--- src/rtl/scan_ctrl_pkg.sv ---
// Shared types for the configuration scan-chain loader.
// Holds the controller state encoding and the serial bit-order flag.
package scan_ctrl_pkg;

  typedef enum logic [1:0] {
    IDLE  = 2'd0,
    LOAD  = 2'd1,
    SHIFT = 2'd2,
    DONE  = 2'd3
  } scan_state_e;

  // Bit 0 of every configuration word leaves the serializer first.
  localparam bit LSB_FIRST = 1'b1;

endpackage

--- src/rtl/scan_chain_loader_if.sv ---
// Valid/ready word port between the bitstream source and the scan-chain loader.
// The source drives data and valid; the loader answers with ready.
interface scan_chain_loader_if #(
  parameter int WORD_W = 32
);
  logic [WORD_W-1:0] in_data;
  logic              in_valid;
  logic              in_ready;

  modport master (
    output in_data,
    output in_valid,
    input  in_ready
  );

  modport slave (
    input  in_data,
    input  in_valid,
    output in_ready
  );
endinterface

--- src/rtl/scan_word_serializer.sv ---
// Parallel-in/serial-out word register for the scan write path.
// Loads a word with a bit budget and reports when the last budgeted bit is on the output.
module scan_word_serializer
  import scan_ctrl_pkg::*;
#(
  parameter int WORD_W = 32,
  parameter int BW     = $clog2(WORD_W + 1)
) (
  input  logic              clk,
  input  logic              rst,
  input  logic              load,
  input  logic              shift,
  input  logic [WORD_W-1:0] din,
  input  logic [BW-1:0]     nbits,
  output logic              bit_out,
  output logic              last_bit
);

  logic [WORD_W-1:0] shreg;
  logic [BW-1:0]     bits_left;

  always_ff @(posedge clk) begin
    if (rst) begin
      shreg     <= '0;
      bits_left <= '0;
    end else if (load) begin
      shreg     <= din;
      bits_left <= nbits;
    end else if (shift) begin
      if (LSB_FIRST) begin
        shreg <= {1'b0, shreg[WORD_W-1:1]};
      end else begin
        shreg <= {shreg[WORD_W-2:0], 1'b0};
      end
      if (bits_left != '0) begin
        bits_left <= bits_left - BW'(1);
      end
    end
  end

  assign bit_out  = LSB_FIRST ? shreg[0] : shreg[WORD_W-1];
  // Terminal count: the bit currently presented is the last one used from this word.
  assign last_bit = (bits_left == BW'(1));

endmodule

--- src/rtl/scan_chain_loader.sv ---
// Loads the fabric configuration scan chain from a word stream, exactly CHAIN_LEN shifts per load.
// Optional macro SCAN_READBACK_EN adds capture of the old chain contents from scan_out (rd_data/rd_valid).
//
// state | meaning
// IDLE  | waiting for start; all outputs low
// LOAD  | in_ready high, waiting for the next configuration word
// SHIFT | one bit per cycle onto scan_in with scan_en/scan_wen high
// DONE  | single-cycle done pulse, then back to IDLE
module scan_chain_loader
  import scan_ctrl_pkg::*;
#(
  parameter  int CHAIN_LEN = 1024,
  parameter  int WORD_W    = 32,
  localparam int CNT_W     = $clog2(CHAIN_LEN + 1)
) (
  input  logic                clk,
  input  logic                rst,
  input  logic                start,
  input  logic                abort,
  scan_chain_loader_if.slave  cfg,
  output logic                scan_in,
  output logic                scan_en,
  output logic                scan_wen,
  input  logic                scan_out,
  output logic                busy,
  output logic                done
`ifdef SCAN_READBACK_EN
  ,
  output logic [WORD_W-1:0]   rd_data,
  output logic                rd_valid
`endif
);

  localparam int BW = $clog2(WORD_W + 1);

  scan_state_e      state, state_nxt;
  logic [CNT_W-1:0] total_cnt;
  logic [CNT_W-1:0] bits_remaining;
  logic [BW-1:0]    word_bits;
  logic             ready;
  logic             ser_load;
  logic             ser_shift;
  logic             ser_bit;
  logic             ser_last;
  logic             total_clr;
  logic             final_shift;

  // The last word may only use what is left of the chain; its upper bits are dropped.
  assign bits_remaining = CNT_W'(CHAIN_LEN) - total_cnt;
  assign word_bits      = (32'(bits_remaining) >= WORD_W) ? BW'(WORD_W) : BW'(bits_remaining);
  assign final_shift    = ser_shift && ser_last && (total_cnt == CNT_W'(CHAIN_LEN - 1));

  always_ff @(posedge clk) begin
    if (rst) begin
      state <= IDLE;
    end else begin
      state <= state_nxt;
    end
  end

  always_comb begin
    state_nxt = state;
    ready     = 1'b0;
    scan_en   = 1'b0;
    busy      = 1'b0;
    done      = 1'b0;
    ser_load  = 1'b0;
    ser_shift = 1'b0;
    total_clr = 1'b0;
    case (state)
      IDLE: begin
        if (start && !abort) begin
          total_clr = 1'b1;
          state_nxt = LOAD;
        end
      end
      LOAD: begin
        ready = 1'b1;
        busy  = 1'b1;
        if (abort) begin
          state_nxt = IDLE;
        end else if (cfg.in_valid) begin
          ser_load  = 1'b1;
          state_nxt = SHIFT;
        end
      end
      SHIFT: begin
        scan_en   = 1'b1;
        busy      = 1'b1;
        ser_shift = 1'b1;
        if (abort) begin
          state_nxt = IDLE;
        end else if (final_shift) begin
          state_nxt = DONE;
        end else if (ser_last) begin
          state_nxt = LOAD;
        end
      end
      DONE: begin
        done      = 1'b1;
        state_nxt = IDLE;
      end
      default: state_nxt = IDLE;
    endcase
  end

  always_ff @(posedge clk) begin
    if (rst) begin
      total_cnt <= '0;
    end else if (total_clr) begin
      total_cnt <= '0;
    end else if (ser_shift) begin
      total_cnt <= total_cnt + CNT_W'(1);
    end
  end

  scan_word_serializer #(
    .WORD_W (WORD_W),
    .BW     (BW)
  ) u_ser (
    .clk      (clk),
    .rst      (rst),
    .load     (ser_load),
    .shift    (ser_shift),
    .din      (cfg.in_data),
    .nbits    (word_bits),
    .bit_out  (ser_bit),
    .last_bit (ser_last)
  );

  assign cfg.in_ready = ready;
  assign scan_in      = (state == SHIFT) && ser_bit;
  assign scan_wen     = scan_en;

`ifdef SCAN_READBACK_EN
  localparam int RB_W = $clog2(WORD_W);

  logic [RB_W-1:0]   rb_cnt;
  logic [WORD_W-1:0] rb_word;
  logic [WORD_W-1:0] rb_word_nxt;

  always_comb begin
    rb_word_nxt         = rb_word;
    rb_word_nxt[rb_cnt] = scan_out;
  end

  // Tail bits arrive oldest-first; a short final word leaves its upper bits zero.
  always_ff @(posedge clk) begin
    if (rst) begin
      rb_cnt   <= '0;
      rb_word  <= '0;
      rd_data  <= '0;
      rd_valid <= 1'b0;
    end else begin
      rd_valid <= 1'b0;
      if (total_clr) begin
        rb_cnt  <= '0;
        rb_word <= '0;
      end else if (ser_shift) begin
        if ((rb_cnt == RB_W'(WORD_W - 1)) || final_shift) begin
          rd_data  <= rb_word_nxt;
          rd_valid <= 1'b1;
          rb_cnt   <= '0;
          rb_word  <= '0;
        end else begin
          rb_word <= rb_word_nxt;
          rb_cnt  <= rb_cnt + RB_W'(1);
        end
      end
    end
  end
`else
  logic unused_scan_out;
  assign unused_scan_out = scan_out;
`endif

endmodule

--- src/flat_wrapper.sv ---
// flat-port wrapper written by rule: the top's interface ports become plain ports
module scan_chain_loader_flat import scan_ctrl_pkg::*;
#(
  parameter  int CHAIN_LEN = 1024,
  parameter  int WORD_W    = 32,
  localparam int CNT_W     = $clog2(CHAIN_LEN + 1)
)
  (clk, rst, start, abort, scan_in, scan_en, scan_wen, scan_out, busy, done, cfg_in_data, cfg_in_valid, cfg_in_ready);
  scan_chain_loader_if #(.WORD_W(WORD_W)) cfg_i ();
  input  logic clk;
  input  logic rst;
  input  logic start;
  input  logic abort;
  output logic scan_in;
  output logic scan_en;
  output logic scan_wen;
  input  logic scan_out;
  output logic busy;
  output logic done;
  input wire logic [$bits(cfg_i.in_data)-1:0] cfg_in_data;
  input wire logic [$bits(cfg_i.in_valid)-1:0] cfg_in_valid;
  output wire logic [$bits(cfg_i.in_ready)-1:0] cfg_in_ready;
  assign cfg_i.in_data = cfg_in_data;
  assign cfg_i.in_valid = cfg_in_valid;
  assign cfg_in_ready = cfg_i.in_ready;
  scan_chain_loader #(.CHAIN_LEN(CHAIN_LEN), .WORD_W(WORD_W)) u_core (.clk(clk), .rst(rst), .start(start), .abort(abort), .cfg(cfg_i), .scan_in(scan_in), .scan_en(scan_en), .scan_wen(scan_wen), .scan_out(scan_out), .busy(busy), .done(done));
endmodule
--- config.mk ---
export PLATFORM = asap7
export DESIGN_NAME = scan_chain_loader_flat
export DESIGN_NICKNAME = d
export VERILOG_FILES = /design/src/rtl/scan_ctrl_pkg.sv /design/src/rtl/scan_chain_loader_if.sv /design/src/rtl/scan_word_serializer.sv /design/src/rtl/scan_chain_loader.sv /design/src/flat_wrapper.sv
export SDC_FILE = /design/constraint.sdc
export NUM_CORES = 1
export LEC_CHECK = 0
export BUFFER_PORTS_ARGS = -buffer_cell BUFx2_ASAP7_75t_R
export CORE_UTILIZATION = 28
export CORNER = WC
export CTS_BUF_LIST = BUFx2_ASAP7_75t_R BUFx4_ASAP7_75t_R BUFx8_ASAP7_75t_R
export CTS_CLUSTER_DIAMETER = 50
export DETAILED_ROUTE_END_ITERATION = 10
export PLACE_DENSITY = 0.46
export SETUP_SLACK_MARGIN = 2.0
export SLEW_MARGIN = 0
export SYNTH_ARGS = -nofsm -noshare
export SYNTH_HDL_FRONTEND = slang
export SYNTH_SLANG_ARGS = --single-unit
--- constraint.sdc ---
# times in ps, capacitances in fF
create_clock -name clk -period 410 [get_ports clk]
set_clock_uncertainty 10 [all_clocks]
set_input_delay 102.5 -clock clk [delete_from_list [all_inputs] [get_ports clk]]
set_output_delay 102.5 -clock clk [all_outputs]
set_load 10 [all_outputs]
==> metrics.cfg, run 1 <==
[outcome]
status=finished with violations
violations=negative setup slack

[logic_synthesis]
yosys_warnings=1
synth_cell_type_count=35
synth.ff_latch_count=51
avgSynthCellArea_um2=0.129
yosysSeqAreaShare_pct=36.8
ys_async_sr_fraction_pct=0
synth_nets=351
synth_area_um2=40.5
synth-main-ff-cell=DFFHQNx1
synth_cells=313

[cts]
numCtsBuffers=5
htreeDepth=2
cts.sinks=51
cts_hold_buffers=0
cts_tree=built
cts_max_path_buffers=2
cts_root_buf=BUFx4
clk_pin_slew_ps=42
clk_latency_ps=85

[detailed_routing]
totalWireLength_um=784
avgRoutedWirePerCell_um=1.67
dr_total_vias=2802
drt_first_pass_iters=3
drt-vias-per-instance=5.97
detail-route-antenna-nets=0
drt_iter0_drc=40
drc=0

[setup_path]
startpoint_type=register
ff2ff_setup_slack_ps=-16
cp_max_fo=6
setup.worst_path.class=register to output port
endpoint_kind=output port
crit_required_ps=298
crit_arrival_ps=323

[sta]
setup_violations=21
rsz0062_at_grt=yes
hold_viol=0
period_share_pct=106
whs_ps=40.5
setup_ws_ps=-25.4
fmaxAchievable_mhz=2300
tightest_slew_ps=127
drv_slew=0
maxSlewHeadroom_pct=60.5
fin_crit_ps=435

[place]
gp_congestion=0.525
io_buffer_count=42
dp.final_hpwl_um=519

[layout]
num-fill-cells=701
nets=418
final_cell_mix=BUFx2, DFFHQNx1, INVx1, OA21x2, NOR2x1
final_common_cell=BUFx2
drive_gt1_share_pct=43.0
antenna_cells=0
areaGrowthSynthToFinish_pct=25.0

[die]
design.core.area_um2=142
num_rows=44
io_pins=44
die-area_um2=197
die_w_um=14.0
die_y_um=14.0
initial_core_util_pct=28.4

[run]
max-cap-violations=0

[pwr]
power.total_mw=0.247
leakagePower_nw=739
peakVddDrop_mv=1.47
power_density_nw_per_um2=4890

[global_route]
gr-total-overflow=0
grt_max_degree=41
grt_pass1_vias=2818
grt_usage_pct=4.96
grt_pass1_wl_um=1260

[worst_hold_path]
hold_class=primary input to register

[cell usage after synthesis (2+ instances only)]
master    count  area share, %
NAND2x1      14            3.0
NOR3x1        2           0.79
AND2x4        2           0.72
AOI221x1      2            1.0
DFFHQNx1     51             37
AO21x1        4           0.86
AND5x1        2           0.58
XOR2x2        4            1.6
XNOR2x2       6            2.4
NOR2x1       35            7.6
OR2x2         2           0.43
AOI22x1      31             11
OA21x2       36            9.1
OR3x1        11            2.4
BUFx2        14            2.5
OR4x2         2           0.58
BUFx3         9            1.9
OAI21x1       4            1.2
INVx1        40            4.3
AND3x1        9            1.9
AOI21x1       7            2.0
BUFx6f        2           0.72
OR4x1         4            1.0
AND2x2        5            1.1
AND4x1        5            1.3
[final cells by class]
| type | instances | area, um2 | area share (%) |
|---|---|---|---|
| Clock buffer | 8 | 0.933 | 1.85 |
| Sequential cell | 51 | 14.9 | 29.4 |
| Inverter | 41 | 1.90 | 3.75 |
| Multi-Input combinational cell | 196 | 21.9 | 43.3 |
| Tap cell | 88 | 2.57 | 5.07 |
| Timing Repair Buffer | 85 | 8.41 | 16.6 |
[cell families (layout without fill, tap and decap cells)]
kind of cell | Yosys count | in the layout | share of synthesized area [%]
compound gates | 87 | 87 | 26.4
xor+xnor | 11 | 11 | 4.40
buf+inv | 66 | 134 | 9.66
flops | 51 | 51 | 36.8
simple gates | 98 | 98 | 22.8
[flip-flops by register name (all words and copies together), names as in the netlist]
name / cells
u_core.state: 2
u_core.total_cnt: 11
u_core.u_ser.bits_left: 6
u_core.u_ser.shreg: 32
[report_power, final]
part           internal [mW]  switching, mW
logic                 0.0272         0.0297
clock network         0.0320         0.0363
registers              0.119        0.00186
[metrics by stage]
| stage | instance area, um2 | TNS, ps | utilization [%] | setup WS [ps] | cells |
|---|---|---|---|---|---|
| 3_5_place_dp | 46.3 | 0 | 32.5 | 4.64 | 443 |
| 2_1_floorplan | 40.5 | -11.9 | - | -7.65 | 313 |
| 6_report | 50.6 | -167 | 35.5 | -25.4 | 469 |
| 5_1_grt | 50.6 | -454 | 35.5 | -39.0 | 469 |
| 3_3_place_gp | 46.3 | 0 | 32.5 | 5.25 | 443 |
| 4_1_cts | 48.7 | -123 | 34.2 | -31.8 | 462 |
[worst max-delay path: stages (launching register included)]
cell and delay (ps):
DFFHQNx1 94, BUFx6f 37, NAND2x2 34, NOR2x1 30, BUFx6f 39
[repair_timing]
item / 4_1_cts / 5_1_grt
setup buffers: 11 / 3
endpoints found under the hold margin: 0 / 0
resized for setup: 27 / 32
cloned: 0 / 4
endpoints found under the setup margin: 6 / 42
pin swaps: 6 / 9
[final timing paths]
path / from / to / cells past startpoint
max: u_core.state[0]$_SDFFE_PP0P_ / scan_in / 4
min reg2reg: u_core.u_ser.shreg[31]$_SDFFE_PP0P_ / u_core.u_ser.shreg[31]$_SDFFE_PP0P_ / 2
min: cfg_in_data[31] / u_core.u_ser.shreg[31]$_SDFFE_PP0P_ / 3
max reg2reg: u_core.state[0]$_SDFFE_PP0P_ / u_core.total_cnt[7]$_SDFFE_PP0P_ / 7
[per-layer routing]
layer | vias up | routed length (um) | GRT usage [%] | share of wire (%)
M7 | - | 0 | 0 | 0
M6 | 0 | 0 | 0 | 0
M5 | 0 | 22 | 1.55 | 2.8
M4 | 27 | 40 | 1.59 | 5.1
M3 | 72 | 368 | 9.69 | 47
M2 | 1515 | 353 | 11.3 | 45
M1 | 1188 | - | - | -
Note: power is estimated with default switching activity, not from simulation.
==> inputs of run 2 (changes only) <==
--- a/config.mk
+++ b/config.mk
@@ -5,6 +5,7 @@
 export SDC_FILE = /design/constraint.sdc
 export NUM_CORES = 1
 export LEC_CHECK = 0
+export ABC_AREA = 1
 export BUFFER_PORTS_ARGS = -buffer_cell BUFx2_ASAP7_75t_R
 export CORE_UTILIZATION = 28
 export CORNER = WC
==> metrics.cfg, run 2 <==
[outcome]
status=finished with violations
violations=negative setup slack

[place]
dp.final_hpwl_um=626
gp_congestion=0.531
placed_cells=494
io_buffer_count=42
pre_cts_ws_ps=2.71
detailed_place.area_um2=50.7

[logic_synthesis]
yosysSeqAreaShare_pct=33.1
synth-xor-area-share_pct=1.78
synth.top_cells.by_area=DFFHQNx1, NAND2x1, AOI21x1
synth_area_um2=44.9
synth_nets=396
synth-main-ff-cell=DFFHQNx1
synth_most_common_cell=NAND2x1
synth.ff_latch_count=51
synth_adder_area_share_pct=0
ys_top_cells_by_count=NAND2x1, INVx1, DFFHQNx1
synth_comb_area_leader=compound AO/OA/AOI/OAI gates
synth_compound_area_share_pct=29.1
synth-simple-area-share_pct=25.6
yosys_warnings=1
synth_cells=358
ys_async_sr_fraction_pct=0
avgSynthCellArea_um2=0.126
synth_top_area_cell=DFFHQNx1
synth_cell_type_count=30
synth_top_cell_area_share_pct=33.1

[pwr]
seqPwrFrac_pct=42.3
switching_share_pct=35.7
power.total_mw=0.307
internal-power_mw=0.197
p_switching_mw=0.110
clkPwrFrac_pct=21.6
p_comb_share_pct=36.0
power_density_nw_per_um2=5740
leakagePower_nw=666
peakVddDrop_mv=1.41

[sta]
fin_setup_tns_ps=-95.4
whs_ps=31.2
fin_crit_ps=439
setup_ws_ps=-29.1
fmaxAchievable_mhz=2280
setup_violations=6
rsz0062_at_grt=yes
period_share_pct=107
hold_viol=0
drv_slew=0
maxSlewHeadroom_pct=31.6
tightest_slew_ps=219

[setup_path]
path_buf_inv=3
crit_path_max_incr_delay_ps=90
crit_family=flip-flops
timing.rr.end=u_core.u_ser.shreg[22]$_SDFFE_PP0P_
startpoint_type=register
endpoint_kind=output port
cp_slowest_cell=DFFHQNx1
reg2reg_from=u_core.state[1]$_SDFFE_PP0P_
path_cells=BUFx3 -> INVx5 -> NOR2x2 -> OR2x6 -> BUFx12f
crit_arrival_ps=327
setup.worst_path.class=register to output port
ff2ff_setup_slack_ps=23
cp_max_fo=4
crit_required_ps=298
r2r_cells=6

[cts]
cts_root_buf=BUFx4
clk_latency_ps=88
numCtsBuffers=5
cts_max_path_buffers=2
htreeDepth=2
cts.sinks=51
cts_tree=built
cts_hold_buffers=0
clk_pin_slew_ps=47

[global_route]
gr-total-overflow=0
grt_pass1_wl_um=1370
grt_max_degree=35
grt_usage_pct=5.02
grt_pass1_vias=2925

[die]
io_pins=44
die-area_um2=215
design.core.area_um2=157
num_rows=46
initial_core_util_pct=28.6
die_w_um=14.7
die_y_um=14.7

[layout]
reg_top3=u_core.u_ser.shreg: 32 flops, u_core.total_cnt: 11 flops, u_core.u_ser.bits_left: 6 flops
final_util_pct=34.1
largest_register_ffs=32
top_register=u_core.u_ser.shreg
antenna_cells=0
final_common_cell=NAND2x1
areaGrowthSynthToFinish_pct=19.0
finalNonFillerCells=510
final_cell_mix=NAND2x1, BUFx2, INVx1, DFFHQNx1, AOI21x1
nets=455
drive_gt1_share_pct=26.3
design_area_um2=53.5

[detailed_routing]
drc=0
drt_first_pass_iters=4
m4_wirelength_um=47
avgRoutedWirePerCell_um=1.64
totalWireLength_um=835
drt_iter0_drc=48
m2_length_um=359
drt-vias-per-instance=5.72
dr_total_vias=2915
detail-route-antenna-nets=0
wl_m3_um=395

[worst_hold_path]
hold_class=primary input to register
holdPathEnd=u_core.u_ser.shreg[3]$_SDFFE_PP0P_
worstHoldStart=cfg_in_data[3]
hold_depth=3

[run]
max-cap-violations=0

## run 2: cell count changes after synthesis, sizes merged, moves of 5 or more
cell | previous run | this run
AOI21 | 7 | 44
OR3 | 12 | 3
OAI21 | 4 | 19
AND4 | 6 | 1
NOR2 | 35 | 27
NAND2 | 15 | 65
INV | 41 | 57
OA21 | 36 | 2
## run 2: per-layer routing
| layer | up-vias | track usage, % | part of all wire (%) |
|---|---|---|---|
| M1 | 1274 | - | - |
| M2 | 1522 | 11.3 | 43 |
| M3 | 84 | 9.74 | 47 |
| M4 | 35 | 1.77 | 5.6 |
| M5 | 0 | 1.69 | 4.0 |
| M6 | 0 | 0 | 0 |
| M7 | - | 0 | 0 |
## run 2: area by class of cell
| class | count | area [um2] |
|---|---|---|
| clock buffers | 6 | 0.685 |
| clock inverters | 2 | 0.190 |
| fillers | 779 | 103 |
| inverters | 57 | 2.62 |
| multi-input cells | 229 | 25.6 |
| flip-flops and latches | 51 | 14.9 |
| well taps | 92 | 2.68 |
| repair buffers | 73 | 6.78 |
## run 2: cells by family (layout without fill, tap and decap cells)
family                 Yosys count  count (layout)
buffers and inverters           78             138
flip-flops                      51              51
AO/OA/AOI/OAI                  105             105
XOR/XNOR                         5               5
AND/OR/NAND/NOR                119             119
## run 2: how the worst max path moves through the flow
stage,start,end,slack (ps),cells past startpoint
floorplan,u_core.state[0]$_SDFFE_PP0P_,scan_in,2,4
global placement,abort,u_core.u_ser.bits_left[4]$_SDFFE_PP0P_,8,8
detailed placement,abort,u_core.u_ser.bits_left[4]$_SDFFE_PP0P_,3,8
CTS,u_core.state[1]$_SDFFE_PP0P_,scan_in,-33,5
global route,u_core.state[1]$_SDFFE_PP0P_,busy,-44,5
finish,u_core.state[1]$_SDFFE_PP0P_,busy,-29,5
## run 2: power groups by stage
stage               Sequential [mW]  Clock, mW  Combinational (mW)
floorplan                     0.135          0              0.0856
global placement              0.135          0              0.0985
detailed placement            0.135          0              0.0983
CTS                           0.130     0.0690               0.110
global route                  0.130     0.0722               0.117
finish                        0.130     0.0664               0.111
## run 2: worst reg2reg max path, stage by stage, from the launching register on
cell,delay (ps)
DFFHQNx1,89
BUFx3,39
BUFx4f,33
AND4x2,73
BUFx2,68
AOI22x1,31
AOI21x1,21
## run 2: repair_timing
item                       4_1_cts  5_1_grt
pin swaps                        1        1
setup buffers                    6        2
setup endpoints to repair        6       34
gates resized for setup         29        9
cloned                           0        0
